`config.mk`:
```
export PLATFORM = ihp-sg13g2
export DESIGN_NAME = pipe_skid_stage
export DESIGN_NICKNAME = d
export VERILOG_FILES = /design/src/rtl/rv32i_types.sv /design/src/rtl/pipe_skid_stage.sv
export SDC_FILE = /design/constraint.sdc
export NUM_CORES = 1
export LEC_CHECK = 0
export BUFFER_PORTS_ARGS = -buffer_cell sg13g2_buf_2
export CORE_MARGIN = 18
export CORE_UTILIZATION = 55
export CTS_CLUSTER_DIAMETER = 60
export DETAILED_ROUTE_END_ITERATION = 16
export PLACE_DENSITY = 0.93
export SLEW_MARGIN = 20
export SYNTH_ARGS = -nofsm -noshare
export SYNTH_HDL_FRONTEND = slang
export SYNTH_SLANG_ARGS = --single-unit
```
`constraint.sdc`:
```
create_clock -name clk -period 1.47 [get_ports clk]
set_input_delay 0.0735 -clock clk [delete_from_list [all_inputs] [get_ports clk]]
set_output_delay 0.0735 -clock clk [all_outputs]
set_load 0.01 [all_outputs]
```
`src/rtl/rv32i_types.sv`:
```
// Shared types for the rv32i pipeline: the skid-stage state encoding and the
// inter-stage payload records that are flattened onto the stage WIDTH.
package rv32i_types;

  typedef enum logic [1:0] {
    EMPTY = 2'd0,
    BUSY  = 2'd1,
    FULL  = 2'd2
  } pipe_skid_state_t;

  typedef struct packed {
    logic [31:0] pc;
    logic [31:0] instr;
  } if_id_t;

  typedef struct packed {
    logic [31:0] pc;
    logic [31:0] rs1_val;
    logic [31:0] rs2_val;
    logic [31:0] imm;
    logic [4:0]  rd;
    logic [3:0]  alu_op;
  } id_ex_t;

  typedef struct packed {
    logic [31:0] alu_res;
    logic [31:0] store_val;
    logic [4:0]  rd;
    logic        mem_rd;
    logic        mem_wr;
  } ex_mem_t;

  typedef struct packed {
    logic [31:0] wb_val;
    logic [4:0]  rd;
    logic        wb_en;
  } mem_wb_t;

endpackage

```
`src/rtl/pipe_skid_stage.sv`:
```
// Two-entry skid-buffered pipeline register with flush and a saturating stall counter.
// in_ready is registered, so upstream never sees a combinational path from out_ready.
module pipe_skid_stage
  import rv32i_types::*;
#(
  parameter int unsigned WIDTH = 32,
  parameter int unsigned CNT_W = 16
) (
  input  logic             clk,
  input  logic             rst,
  input  logic             flush,
  input  logic             in_valid,
  output logic             in_ready,
  input  logic [WIDTH-1:0] in_data,
  output logic             out_valid,
  input  logic             out_ready,
  output logic [WIDTH-1:0] out_data,
  output logic [1:0]       occupancy,
  output logic [CNT_W-1:0] stall_cnt
);

  localparam logic [CNT_W-1:0] CntMax = '1;
  localparam logic [CNT_W-1:0] CntOne = {{(CNT_W-1){1'b0}}, 1'b1};

  pipe_skid_state_t state_q;
  logic [WIDTH-1:0] main_q;
  logic [WIDTH-1:0] skid_q;
  logic             in_ready_q;
  logic [CNT_W-1:0] stall_cnt_q;
  logic             in_fire;
  logic             out_fire;

  assign in_ready  = in_ready_q;
  assign out_valid = (state_q != EMPTY);
  assign out_data  = main_q;
  assign stall_cnt = stall_cnt_q;
  assign in_fire   = in_valid & in_ready_q;
  assign out_fire  = out_valid & out_ready;

  always_comb begin
    occupancy = 2'd0;
    case (state_q)
      BUSY:    occupancy = 2'd1;
      FULL:    occupancy = 2'd2;
      default: occupancy = 2'd0;
    endcase
  end

  always_ff @(posedge clk) begin
    if (rst) begin
      state_q     <= EMPTY;
      main_q      <= '0;
      skid_q      <= '0;
      in_ready_q  <= 1'b1;
      stall_cnt_q <= '0;
    end else begin
      // Counts every stalled cycle, flush cycles included; only rst clears it.
      if (out_valid && !out_ready && stall_cnt_q != CntMax) begin
        stall_cnt_q <= stall_cnt_q + CntOne;
      end
      if (flush) begin
        state_q    <= EMPTY;
        in_ready_q <= 1'b1;
      end else begin
        case (state_q)
          EMPTY: begin
            if (in_fire) begin
              main_q  <= in_data;
              state_q <= BUSY;
            end
          end
          BUSY: begin
            if (in_fire && out_fire) begin
              main_q <= in_data;
            end else if (in_fire) begin
              skid_q     <= in_data;
              state_q    <= FULL;
              in_ready_q <= 1'b0;
            end else if (out_fire) begin
              state_q <= EMPTY;
            end
          end
          FULL: begin
            if (out_fire) begin
              main_q     <= skid_q;
              state_q    <= BUSY;
              in_ready_q <= 1'b1;
            end
          end
          default: begin
            state_q    <= EMPTY;
            in_ready_q <= 1'b1;
          end
        endcase
      end
    end
  end

endmodule
```
==> flow_summary.toml <==
[outcome]
outcome = "complete, but fails checks"
violations = "max-fanout violations"

[hold_path]
hold_path.class = "primary input to flop"
whs_endpoint = "out_data[1]"
hold_depth = 3
hp-start = "flush"

[floorplan]
fp.dieArea_um2 = 23760
nWellTaps = 0
num_rows = 31
die_x_um = 154.2
start_util = 0.5572
core-area_um2 = 13780
die_height_um = 154.2
ios = 89

[timing]
clock.fmax_mhz = 741.5
setup_violations = 0
drv_slew = 0
rsz0062_at_grt = "no"
skew_ns = 0.001973
setup-tns-final_ns = 0
fin_crit_ns = 1.349
worst_slew_pin_slew_ns = 0.3952
period_share = 0.9174
hold_violations = 0
relSlewSlack = 0.8424
drv_fanout = 1

[global_route]
grt_max_degree = 17
grt_pass1_wl_mm = 25.42
track_usage = 0.09365
grt-ovfl-total = 0
grt_antenna_before_repair = 0
grt_pass1_vias = 3959

[clock_network]
cts_tree = "built"
postCtsResizedCells = 0
h-tree-depth = 4
numCtsBuffers = 17
cts.sinks = 83
cts_root_buf = "buf_4"
cts.clk_slew.worst_paths_ns = 0.04
clk_latency_ns = 0.34
cts.path.max_buffers = 2

[cells_and_area]
diodes = 0
area_delta_synth_final_pct = 32.75
nNetsFinal = 730
fill_cells = 601
final_cells = 704
layout-drive-gt1-share = 0.1705

[critical_path]
regToRegEndpoint = "out_data[5]"
critical_path_class = "flop to flop"
critPathCaptureType = "flop"
crit_path_max_fanout = 8
critPathRequiredTime_ns = 1.66
r2r_setup_slack_ns = 0.12
timing.rr.start = "state_q[1]"
start_kind = "flop"
reg2reg_depth = 6
critPathArrivalTime_ns = 1.53

[synthesis]
ys.flop_type = "dfrbpq_1"
netlist.area_leader.share = 0.5295
syn_area_per_cell_um2 = 16.80
ys_top_cells_by_count = "dfrbpq_1, nand2_1, nor2_1, inv_1, a21oi_1"
syn_inst = 457
synth_seq_cells = 83
yosysTopAreaCell = "dfrbpq_1"
synth_area_leaders = "dfrbpq_1, mux2_1, nand2_1, a221oi_1, a21oi_1"
yosysUniqueCellTypes = 27
ys_seq_area_frac = 0.5295
mappedNetlistArea_um2 = 7679
ys_warn_count = 1
synthMostInstantiatedCell = "dfrbpq_1"

[routing]
drc = 0
antenna_left = 0
detail_route.wl_per_cell_um = 22.93
routed_wirelength_mm = 16.14
drt_pass1_iterations = 4
drt-initial-drc-count = 215
vias = 3935
vias_per_cell = 5.589

[power_and_ir_drop]
worst_ir_drop_vdd_uv = 6149
powerDensity_nw_per_um2 = 490.9
leakage_nw = 288.1

[placed_design]
placedCellCount = 639
hpwl_mm = 12.46
port_buffers = 88
place.gp.congestion = 0.5023

[flow_run]
max_cap_violations = 0
## kinds of logic (layout without fill, tap and decap cells)
| kind of cell | after synthesis | after routing | share of synthesized area |
|---|---|---|---|
| other cells | 1 | 83 | 0.0009452 |
| flops | 83 | 83 | 0.5295 |
| compound gates | 84 | 84 | 0.1236 |
| simple gates | 171 | 171 | 0.1864 |
| buf+inv | 80 | 245 | 0.06971 |
| mux | 38 | 38 | 0.08979 |
## per-layer routing
layer	up-vias	part of all wire	global-route usage	wire (µm)
Metal5	-	0	0	0
Metal4	0	0.031	0.002332	503
Metal3	104	0.41	0.1340	6654
Metal2	1799	0.56	0.2534	8983
Metal1	2032	-	-	-
## layout make-up
class	count	area, µm²	share of cell area
Inverter	43	234.1	0.02296
Clock buffer	17	391.9	0.03845
Timing Repair Buffer	172	1758	0.1725
Tie cell	83	602.4	0.05910
Clock inverter	13	70.76	0.006942
Multi-Input combinational cell	293	3070	0.3012
Sequential cell	83	4066	0.3989
## metrics by stage
stage,util,setup slack (ns),hold WS [ns],total power [W],instance area (µm²)
2_1_floorplan,-,0.2847,0.1793,0.003367,8274
3_3_place_gp,0.6653,0.2366,0.2409,0.003501,9168
3_5_place_dp,0.6653,0.1252,0.2528,0.003518,9168
4_1_cts,0.7392,0.1051,0.01658,0.005013,10190
5_1_grt,0.7397,0.02054,0.04212,0.005154,10190
6_report,0.7397,0.1214,0.02621,0.005004,10190
## what timing repair did
item / CTS / global route
hold buffers: 34 / 0
setup buffers: 0 / 1
hold endpoints to repair: 36 / 0
endpoints found under the setup margin: 0 / 12
## registers in the layout, indices dropped and copies added (netlist names)
register / flops
out_data: 32
skid_q: 32
state_q: 2
in_ready: 1
stall_cnt: 16
## critical path, stage by stage (launching register included)
cell and delay, ns:
dfrbpq_1 0.25, buf_2 0.13, nand2b_1 0.21, buf_1 0.24, mux2_1 0.18, nor2_1 0.04, a221oi_1 0.15
## power by group
| group | switching, W | internal, W |
|---|---|---|
| clock | 0.000605 | 0.000848 |
| combinational | 0.000201 | 0.000188 |
| sequential | 0.0000256 | 0.00314 |
| total | 0.000831 | 0.00417 |
## how the worst max path moves through the flow
stage / from / end / cells past startpoint
2_1_floorplan: stall_cnt[5] / stall_cnt[11] / 5
3_3_place_gp: stall_cnt[5] / stall_cnt[9] / 4
3_5_place_dp: state_q[0] / out_data[5] / 6
4_1_cts: state_q[0] / out_data[5] / 6
5_1_grt: state_q[1] / occupancy[1] / 5
6_report: state_q[1] / out_data[5] / 6
## cell usage in the layout, fill, tap and decap left out
| cell type | n |
|---|---|
| a221oi_1 | 34 |
| dfrbpq_1 | 83 |
| or2_1 | 1 |
| buf_4 | 3 |
| nor4_1 | 2 |
| nor2_1 | 50 |
| buf_2 | 94 |
| buf_1 | 41 |
| nor3_2 | 2 |
| buf_8 | 17 |
| mux2_1 | 38 |
| or3_1 | 1 |
| or4_1 | 1 |
| nand3_1 | 6 |
| nand2_1 | 75 |
| dlygate4sd3_1 | 34 |
| nand2b_1 | 1 |
| nor4_2 | 4 |
| and3_1 | 1 |
| and4_1 | 3 |
| a21oi_1 | 41 |
| o21ai_1 | 8 |
| a22oi_1 | 1 |
| tiehi | 83 |
| and2_1 | 2 |
| nor3_1 | 9 |
| inv_1 | 56 |
| nor2b_1 | 8 |
| nand4_1 | 5 |
(Power assumes the default switching activity.)
